### config.mk
export PLATFORM = ihp-sg13g2
export DESIGN_NAME = disc_renderer_flat
export DESIGN_NICKNAME = d
export VERILOG_FILES = /design/src/rtl/vga_disc_pkg.sv /design/src/rtl/disc_renderer_if.sv /design/src/rtl/disc_motion.sv /design/src/rtl/disc_renderer.sv /design/src/flat_wrapper.sv
export SDC_FILE = /design/constraint.sdc
export NUM_CORES = 1
export LEC_CHECK = 0
export BUFFER_PORTS_ARGS = -buffer_cell sg13g2_buf_4
export CAP_MARGIN = 20
export CORE_ASPECT_RATIO = 1.5
export CORE_MARGIN = 24
export CORE_UTILIZATION = 60
export DETAILED_ROUTE_END_ITERATION = 10
export GPL_ROUTABILITY_DRIVEN = 1
export GPL_TIMING_DRIVEN = 0
export PLACE_DENSITY = 0.79
export SLEW_MARGIN = 30
export SYNTH_ARGS = -nofsm -noshare
export SYNTH_HDL_FRONTEND = slang
export SYNTH_SLANG_ARGS = --single-unit
### constraint.sdc
create_clock -name clk -period 2.9 [get_ports clk]
set_input_delay 0.145 -clock clk [delete_from_list [all_inputs] [get_ports clk]]
set_output_delay 0.145 -clock clk [all_outputs]
set_load 0.02 [all_outputs]
### src/rtl/vga_disc_pkg.sv
// rtl/vga_disc_pkg.sv - shared constants, state encoding and motion helper for the disc renderer
// Ports: none (package).
package vga_disc_pkg;

   localparam int H_ACTIVE   = 640;
   localparam int V_ACTIVE   = 480;
   localparam int H_MAX      = 639;
   localparam int V_MAX      = 479;
   localparam int PIPE_DEPTH = 3;
   localparam int COLOR_W    = 12;
   localparam int CX0        = 320;
   localparam int CY0        = 240;

   typedef enum logic [1:0] {
      WAIT,
      UPDATE,
      HOLD
   } motion_state_t;

   // One axis of the bouncing position: coordinate plus direction (1 = increasing).
   typedef struct packed {
      logic [9:0] pos;
      logic       dir;
   } axis_t;

   // Next position for one axis. The edge test looks one step ahead so the
   // disc never crosses the visible border; on a bounce it steps back instead.
   function automatic axis_t axis_step(input logic [9:0] pos,
                                       input logic       dir,
                                       input int         max_pos,
                                       input int         step,
                                       input int         radius);
      int    p;
      axis_t r;
      p     = int'(pos);
      r.pos = pos;
      r.dir = dir;
      if (dir) begin
         if (p + step + radius > max_pos) begin
            r.dir = 1'b0;
            r.pos = 10'(p - step);
         end else begin
            r.pos = 10'(p + step);
         end
      end else begin
         if (p < step + radius) begin
            r.dir = 1'b1;
            r.pos = 10'(p + step);
         end else begin
            r.pos = 10'(p - step);
         end
      end
      return r;
   endfunction

endpackage

### src/rtl/disc_renderer_if.sv
// rtl/disc_renderer_if.sv - video timing in / colour and sync out bundle
// Ports: pix_en, hcount, vcount, blank, hsync_in, vsync_in from the sync generator;
//        rgb, hsync_out, vsync_out towards the DAC/pins.
interface disc_renderer_if;
   import vga_disc_pkg::*;

   logic               pix_en;
   logic [9:0]         hcount;
   logic [9:0]         vcount;
   logic               blank;
   logic               hsync_in;
   logic               vsync_in;
   logic [COLOR_W-1:0] rgb;
   logic               hsync_out;
   logic               vsync_out;

   modport master (
      output pix_en, hcount, vcount, blank, hsync_in, vsync_in,
      input  rgb, hsync_out, vsync_out
   );

   modport slave (
      input  pix_en, hcount, vcount, blank, hsync_in, vsync_in,
      output rgb, hsync_out, vsync_out
   );

endinterface

### src/rtl/disc_motion.sv
// rtl/disc_motion.sv - once-per-frame bouncing position of the disc centre
// Ports: clk, reset (async, active-high); pix_en, hcount, vcount frame timing;
//        move_en enables motion; cx, cy registered disc centre.
module disc_motion
   import vga_disc_pkg::*;
#(
   parameter int RADIUS = 40,
   parameter int STEP   = 2
) (
   input  logic       clk,
   input  logic       reset,
   input  logic       pix_en,
   input  logic [9:0] hcount,
   input  logic [9:0] vcount,
   input  logic       move_en,
   output logic [9:0] cx,
   output logic [9:0] cy
);

   motion_state_t state;
   logic          dir_x;
   logic          dir_y;
   logic          tick;
   axis_t         nx;
   axis_t         ny;

   // First pixel of the first line below the visible area.
   assign tick = pix_en && (vcount == 10'(V_ACTIVE)) && (hcount == 10'd0);

   assign nx = axis_step(cx, dir_x, H_MAX, STEP, RADIUS);
   assign ny = axis_step(cy, dir_y, V_MAX, STEP, RADIUS);

   always_ff @(posedge clk or posedge reset) begin
      if (reset) begin
         state <= WAIT;
         cx    <= 10'(CX0);
         cy    <= 10'(CY0);
         dir_x <= 1'b1;
         dir_y <= 1'b1;
      end else begin
         case (state)
            WAIT: begin
               if (tick) state <= move_en ? UPDATE : HOLD;
            end
            UPDATE: begin
               cx    <= nx.pos;
               dir_x <= nx.dir;
               cy    <= ny.pos;
               dir_y <= ny.dir;
               state <= HOLD;
            end
            HOLD: begin
               // Re-arm only once the next frame has started, so repeated
               // ticks during vertical blank cannot move the disc twice.
               if (vcount == 10'd0) state <= WAIT;
            end
            default: state <= WAIT;
         endcase
      end
   end

endmodule

### src/rtl/disc_renderer.sv
// rtl/disc_renderer.sv - 3-stage pix_en-gated disc colouring pipeline with matched sync delay
// Ports: clk, reset (async, active-high); vga (slave) timing in / rgb and syncs out;
//        move_en enables disc motion; fg_color, bg_color live colour inputs.
module disc_renderer
   import vga_disc_pkg::*;
#(
   parameter int RADIUS = 40,
   parameter int STEP   = 2
) (
   input  logic               clk,
   input  logic               reset,
   disc_renderer_if.slave     vga,
   input  logic               move_en,
   input  logic [COLOR_W-1:0] fg_color,
   input  logic [COLOR_W-1:0] bg_color
);

   localparam logic [20:0] R_SQ = 21'(RADIUS * RADIUS);

   logic [9:0]          cx;
   logic [9:0]          cy;

   logic signed [10:0]  dx;
   logic signed [10:0]  dy;
   logic [9:0]          abs_dx;
   logic [9:0]          abs_dy;
   logic [19:0]         sq_x;
   logic [19:0]         sq_y;
   logic [20:0]         sum;
   logic [COLOR_W-1:0]  rgb_q;

   // blank only needs two registers here: the third stage is rgb_q itself.
   logic [1:0]            blank_q;
   logic [PIPE_DEPTH-1:0] hs_q;
   logic [PIPE_DEPTH-1:0] vs_q;

   disc_motion #(
      .RADIUS (RADIUS),
      .STEP   (STEP)
   ) u_motion (
      .clk     (clk),
      .reset   (reset),
      .pix_en  (vga.pix_en),
      .hcount  (vga.hcount),
      .vcount  (vga.vcount),
      .move_en (move_en),
      .cx      (cx),
      .cy      (cy)
   );

   // Squaring the magnitude keeps the multiplier unsigned; |dx| <= 639 fits 10 bits.
   assign abs_dx = dx[10] ? 10'(-dx) : dx[9:0];
   assign abs_dy = dy[10] ? 10'(-dy) : dy[9:0];
   assign sum    = {1'b0, sq_x} + {1'b0, sq_y};

   always_ff @(posedge clk or posedge reset) begin
      if (reset) begin
         dx      <= '0;
         dy      <= '0;
         sq_x    <= '0;
         sq_y    <= '0;
         rgb_q   <= '0;
         blank_q <= '1;
         hs_q    <= '1;
         vs_q    <= '1;
      end else if (vga.pix_en) begin
         dx      <= $signed({1'b0, vga.hcount}) - $signed({1'b0, cx});
         dy      <= $signed({1'b0, vga.vcount}) - $signed({1'b0, cy});
         sq_x    <= 20'(abs_dx) * 20'(abs_dx);
         sq_y    <= 20'(abs_dy) * 20'(abs_dy);
         if (blank_q[1])
            rgb_q <= '0;
         else if (sum <= R_SQ)
            rgb_q <= fg_color;
         else
            rgb_q <= bg_color;
         blank_q <= {blank_q[0], vga.blank};
         hs_q    <= {hs_q[PIPE_DEPTH-2:0], vga.hsync_in};
         vs_q    <= {vs_q[PIPE_DEPTH-2:0], vga.vsync_in};
      end
   end

   assign vga.rgb       = rgb_q;
   assign vga.hsync_out = hs_q[PIPE_DEPTH-1];
   assign vga.vsync_out = vs_q[PIPE_DEPTH-1];

endmodule

### src/flat_wrapper.sv
// flat-port wrapper written by rule: the top's interface ports become plain ports
module disc_renderer_flat import vga_disc_pkg::*;
#(
   parameter int RADIUS = 40,
   parameter int STEP   = 2
)
  (clk, reset, move_en, fg_color, bg_color, vga_pix_en, vga_hcount, vga_vcount, vga_blank, vga_hsync_in, vga_vsync_in, vga_rgb, vga_hsync_out, vga_vsync_out);
  disc_renderer_if vga_i ();
  input  logic clk;
  input  logic reset;
  input  logic move_en;
  input  logic [COLOR_W-1:0] fg_color;
  input  logic [COLOR_W-1:0] bg_color;
  input wire logic [$bits(vga_i.pix_en)-1:0] vga_pix_en;
  input wire logic [$bits(vga_i.hcount)-1:0] vga_hcount;
  input wire logic [$bits(vga_i.vcount)-1:0] vga_vcount;
  input wire logic [$bits(vga_i.blank)-1:0] vga_blank;
  input wire logic [$bits(vga_i.hsync_in)-1:0] vga_hsync_in;
  input wire logic [$bits(vga_i.vsync_in)-1:0] vga_vsync_in;
  output wire logic [$bits(vga_i.rgb)-1:0] vga_rgb;
  output wire logic [$bits(vga_i.hsync_out)-1:0] vga_hsync_out;
  output wire logic [$bits(vga_i.vsync_out)-1:0] vga_vsync_out;
  assign vga_i.pix_en = vga_pix_en;
  assign vga_i.hcount = vga_hcount;
  assign vga_i.vcount = vga_vcount;
  assign vga_i.blank = vga_blank;
  assign vga_i.hsync_in = vga_hsync_in;
  assign vga_i.vsync_in = vga_vsync_in;
  assign vga_rgb = vga_i.rgb;
  assign vga_hsync_out = vga_i.hsync_out;
  assign vga_vsync_out = vga_i.vsync_out;
  disc_renderer #(.RADIUS(RADIUS), .STEP(STEP)) u_core (.clk(clk), .reset(reset), .vga(vga_i), .move_en(move_en), .fg_color(fg_color), .bg_color(bg_color));
endmodule
======== Yosys cells after proc, flatten, opt, wreduce, memory -nomap -nowiden ========
Cells that the tools add are included.
storage, ports and cells
  logic and storage cells ................. 60
  register bits ........................... 106
  input bits .............................. 51
cells by class
  add/subtract/negate cells ............... 11
  multiplexer cells ....................... 18
  $lt $le $gt $ge ......................... 5
  equal/unequal tests ..................... 5
  reductions and logical operators ........ 6
  $mul .................................... 2
operator list
  kind                                                                                count
  32-bit by 7-bit adder with 32-bit output, second input constant                     2
  10-bit two-way mux                                                                  6
  10-bit by 10-bit multiplier with 20-bit output                                      2
  32-bit by 10-bit greater-than comparator with 1-bit output, second input constant   1
  32-bit by 11-bit greater-than comparator with 1-bit output, second input constant   1
  12-bit two-way mux                                                                  2
  10-bit by 2-bit adder with 11-bit output, second input constant                     2
  11-bit two-way mux                                                                  2
  10-bit by 10-bit subtractor with 11-bit output                                      2
  20-bit by 20-bit adder with 21-bit output                                           1
  21-bit by 11-bit less-or-equal comparator with 1-bit output, second input constant  1
  10-bit zero test                                                                    2
  10-bit by 6-bit less-than comparator with 1-bit output, second input constant       2
  10-bit negator                                                                      2
  10-bit by 2-bit subtractor with 10-bit output, second input constant                2
  10-bit by 9-bit == test with 1-bit output, second input constant                    1
  2-bit two-way mux                                                                   3
  2-bit one-hot mux with 3 select lines                                               1
  1-bit two-way mux                                                                   4
  2-bit != test, second input constant                                                2
  2-bit by 1-bit == test with 1-bit output, second input constant                     1
  2-bit == test, second input constant                                                1
  1-bit logical AND                                                                   2
  2-bit zero test                                                                     1
  2-bit AND reduction                                                                 1

======== Depth between registers and ports, before layout ========
  word-level depth ........................ 5
  depth in mapped cells ................... 27

======== Cells and area by module ========
From an unflattened synthesis, not the netlist that was laid out.
second synthesis, totals
  cell total of the unflattened synthesis .. 2,371
  area total of the unflattened synthesis .. 27,677.9 sq um
by module, submodules not included
  module         seq. area each (sq um)  cells an instance  times used  area each (sq um)
  disc_renderer  3,919.1                 2,196              1           25,032.7
  disc_motion    1,077.8                 175                1           2,645.2

======== Least setup slack after synthesis ========
Ideal clock, no wire load.
  kind .................................... reg-to-reg
  start ................................... reg u_core.dx[0]
  end ..................................... reg u_core.sq_x[16]
  setup slack ............................. -47 ps
  setup time .............................. 122 ps
  path buffers ............................ 7
  arrival ................................. 2,825 ps
  data required time ...................... 2,778 ps
  period minus slack after synthesis ...... 2,947 ps
  cell stages (with the launch flop) ...... 26
  path through ............................ dfrbpq_1 > buf_4 > or3_1 > buf_2 > xnor2_1 > a21oi_1 > buf_2 > xnor2_1 > buf_4 > mux2_1 > a221oi_1 > or3_1 > buf_2 > xnor2_1 > xnor2_1 > or2_1 > buf_2 > and4_1 > buf_2 > a21o_1 > a22oi_1 > and4_1 > a221oi_1 > nand2b_1 > xor2_1 > mux2_1
between the ends
  cells in the longest elaborated chain, start to end .. 3
RTL lines
  item                                                RTL line             RTL
  start: declaration                                  disc_renderer.sv:23  logic signed [10:0] dx;
  start signal: assignment                            disc_renderer.sv:67  dx <= $signed({1'b0, vga.hcount}) - $signed({1'b0, cx});
  10-bit negator                                      disc_renderer.sv:52  assign abs_dx = dx[10] ? 10'(-dx) : dx[9:0];
  10-bit two-way mux (*)                              disc_renderer.sv:52
  10-bit by 10-bit multiplier with 20-bit output (*)  disc_renderer.sv:69  sq_x <= 20'(abs_dx) * 20'(abs_dx);
  end signal: assignment                              disc_renderer.sv:69
  end: declaration                                    disc_renderer.sv:27  logic [19:0] sq_x;
Every way passes the cells marked *; elsewhere a longest branch is shown, timed or not.
A chain may end at the register's enable or synchronous reset.

======== Final worst setup path ========
  start ................................... reg u_core.dy[3]
  end ..................................... reg u_core.sq_y[18]
between the ends
  cells in the longest elaborated chain, start to end .. 3
RTL lines
  item                                                RTL line             RTL
  start: declaration                                  disc_renderer.sv:24  logic signed [10:0] dy;
  start signal: assignment                            disc_renderer.sv:68  dy <= $signed({1'b0, vga.vcount}) - $signed({1'b0, cy});
  10-bit negator                                      disc_renderer.sv:53  assign abs_dy = dy[10] ? 10'(-dy) : dy[9:0];
  10-bit two-way mux (*)                              disc_renderer.sv:53
  10-bit by 10-bit multiplier with 20-bit output (*)  disc_renderer.sv:70  sq_y <= 20'(abs_dy) * 20'(abs_dy);
  end signal: assignment                              disc_renderer.sv:70
  end: declaration                                    disc_renderer.sv:28  logic [19:0] sq_y;
Marked as above.

==> out/results.ini <==
[grt]
use_metal4 = 0.0570
grt_antenna_before_repair = 0
grt_overflow = 0
gr-usage-metal2 = 0.408
grt_first_pass_wirelength_um = 131000
grt_pass1_vias = 19100
grt_max_degree = 17
metal3_usage = 0.168
grt.busiest_layer = Metal2
grt_usage = 0.151

[synthesis]
yosys_warnings = 1
ys.flop_type = dfrbpq_1
synthXorXnorAreaFrac = 0.112
synth_compound_area_frac = 0.246
synthMostInstantiatedCell = o21ai_1
synth_cell_type_count = 41
synthMuxAreaShare = 0.0436
ys_ff_latch = 102
netlist_instances = 2563
yosysTopAreaCellShare = 0.168
ys_top_cells_by_area = dfrbpq_1, o21ai_1, xnor2_1
yosysTopAreaCell = dfrbpq_1
synth_nets = 2614
postSynthAreaPerCell_um2 = 11.6
synthTopCellsByCount = o21ai_1, nand2_1, nor2_1
synth_comb_area_leader = simple AND/OR/NAND/NOR gates
yosysSeqAreaShare = 0.168
synthSimpleGateAreaFrac = 0.308
netlist_area_um2 = 29700

[floorplan]
start_util = 0.609
io_pins = 65
rows = 71
core_area_um2 = 48700
dieWidth_um = 230
die_h_um = 320
n_tap_cell = 0
die-area_um2 = 73500

[critical_path]
rrSetupSlack_ns = -0.70
cp-start-kind = register
reg2reg_depth = 26
critPathArrivalTime_ns = 3.77
r2r-start = u_core.dy[3]
crit_fanout = 8
cpPeakStageDelay_ns = 0.23
worst_path_max_delay_cell = or4_1
worstPathRequired_ns = 3.08
cp-end-kind = register
crit_path_frequent_cell = o21ai_1
crit_type = reg2reg
rr_endpoint = u_core.sq_y[18]

[clocking]
htree_levels = 4
clkLatencyLatePin_ns = 0.30
clockBufferDepth = 2
root_buffer = buf_8
cts_tree = built
clk_pin_slew_worst_paths_ns = 0.03
tritoncts.num_buffers = 17
cts.sinks = 102

[sta]
drv_slew = 0
tightest_slew_ns = 0.336
fin_ws_ns = -0.696
fin_crit_ns = 3.60
tns_ns = -10.13
rsz0062_at_grt = true
setup_viol = 22
period_share = 1.24
max_slew_margin = 0.866
drv_fanout = 1
clock_skew_ns = 0.00707
hold_viol = 0
max_freq_mhz = 278

[outcome]
failed_checks = fanout limit, setup timing
status = finished with violations

[cells_and_area]
area_growth_pct = 25.7
diodes = 0
drive_above_1_share = 0.179
nFillCells = 2162
fin_area_um2 = 37300
layout.nets = 3182

[detailed_routing]
drtIter0Drc = 2960
vias = 22400
via_per_inst = 7.14
drcViolationCount = 0
wl_per_cell_um = 28.8
ant_nets = 0
drt-total-wl_um = 90400
dr.pass1.iters = 6

[worst_hold_path]
hold_class = in2reg
worstHoldPathCells = 3
whs_endpoint = u_core.dx[0]
min_from = vga_hcount[0]

[flow_run]
maxCapViolCount = 0

[power]
power_per_cell_area_nw_per_um2 = 314
p_leak_nw = 1020
ir_worst_vdd_mv = 7.63

[place]
place_area_um2 = 31800
io_buffers = 60
place_hpwl_um = 65000
gp_congestion = 0.556

-- cell families (layout without fill, tap and decap cells) --
logic type      count (synthesis)  count (layout)
compound gates                711             711
xor+xnor                      228             228
buf+inv                       413             989
flops                         102             102
mux                            70              70
simple gates                 1039            1039
-- worst max-delay path by stage --
stage / startpoint / endpoint / slack (ns)
2_1_floorplan: u_core.dx[0] / u_core.sq_x[16] / -0.008
3_3_place_gp: u_core.dx[10] / u_core.sq_x[17] / -0.61
3_5_place_dp: u_core.dx[10] / u_core.sq_x[16] / -1.53
4_1_cts: u_core.dy[0] / u_core.sq_y[18] / -0.50
5_1_grt: u_core.dy[0] / u_core.sq_y[16] / -0.90
6_report: u_core.dy[3] / u_core.sq_y[18] / -0.70
-- per-layer routing --
layer / routed length (um) / share of wire
Metal5: 514 / 0.0057
Metal2: 42500 / 0.47
Metal4: 18800 / 0.21
Metal3: 28600 / 0.32
-- cell usage in the layout, fill, tap and decap left out, drive strengths merged --
cell,n
a21o,89
a21oi,205
a221oi,58
a22oi,72
and2,63
and3,21
and4,14
buf,912
dfrbpq,102
dlygate4sd3,5
inv,72
mux2,69
mux4,1
nand2,239
nand2b,73
nand3,91
nand3b,24
nand4,30
nor2,240
nor2b,63
nor3,75
nor4,37
o21ai,287
or2,49
or3,14
or4,6
xnor2,174
xor2,54
-- flip-flops by register name (all words and copies together) (netlist names) --
name,cells
u_core.blank_q,2
u_core.dx,11
u_core.dy,11
u_core.hs_q,3
u_core.sq_x,19
u_core.sq_y,19
u_core.u_motion.cx,9
u_core.u_motion.cy,9
u_core.u_motion.dir_x,1
u_core.u_motion.dir_y,1
u_core.u_motion.state,2
u_core.vga.rgb,12
u_core.vs_q,3
-- report_power, final --
part	internal [mW]	switching, mW	total [mW]
Clock	0.837	0.439	1.28
Sequential	2.28	0.0754	2.35
Combinational	3.79	4.28	8.07
Total	6.90	4.79	11.7
-- repair_timing --
item / 4_1_cts / 5_1_grt
pin swaps: 186 / 172
resized for setup: 297 / 125
setup buffers: 247 / 127
hold endpoints to repair: 4 / 1
setup endpoints to repair: 39 / 35
hold buffers: 4 / 1
-- cell type report --
cell class | instances | area, um2 | share of cell area
Multi-Input combinational cell | 2048 | 21600 | 0.580
Timing Repair Buffer | 589 | 6140 | 0.165
Sequential cell | 102 | 5020 | 0.135
Buffer | 311 | 3340 | 0.0895
Clock buffer | 17 | 749 | 0.0201
Inverter | 62 | 356 | 0.00954
Clock inverter | 10 | 54.4 | 0.00146
-- critical path, delay by kind of cell, from the launching register on --
kind | cells | cell delay (ns)
AND/OR/NAND/NOR | 7 | 0.95
XOR/XNOR | 1 | 0.14
multiplexers | 2 | 0.36
flip-flops | 1 | 0.17
buffers and inverters | 9 | 0.96
AO/OA/AOI/OAI | 7 | 0.91
-- per-stage QoR --
step / power [mW] / worst slack (ns) / std cells / utilization / hold slack, ns
2_1_floorplan: 7.17 / -0.00786 / 2563 / - / 0.222
3_3_place_gp: 8.18 / -0.610 / 2623 / 0.627 / 0.287
3_5_place_dp: 8.49 / -1.53 / 2791 / 0.652 / 0.287
4_1_cts: 10.8 / -0.495 / 3030 / 0.732 / 0.00453
5_1_grt: 12.4 / -0.897 / 3139 / 0.766 / 0.00377
6_report: 11.7 / -0.696 / 3139 / 0.766 / 0.0399
No activity file was read; power rests on OpenSTA's default activity.
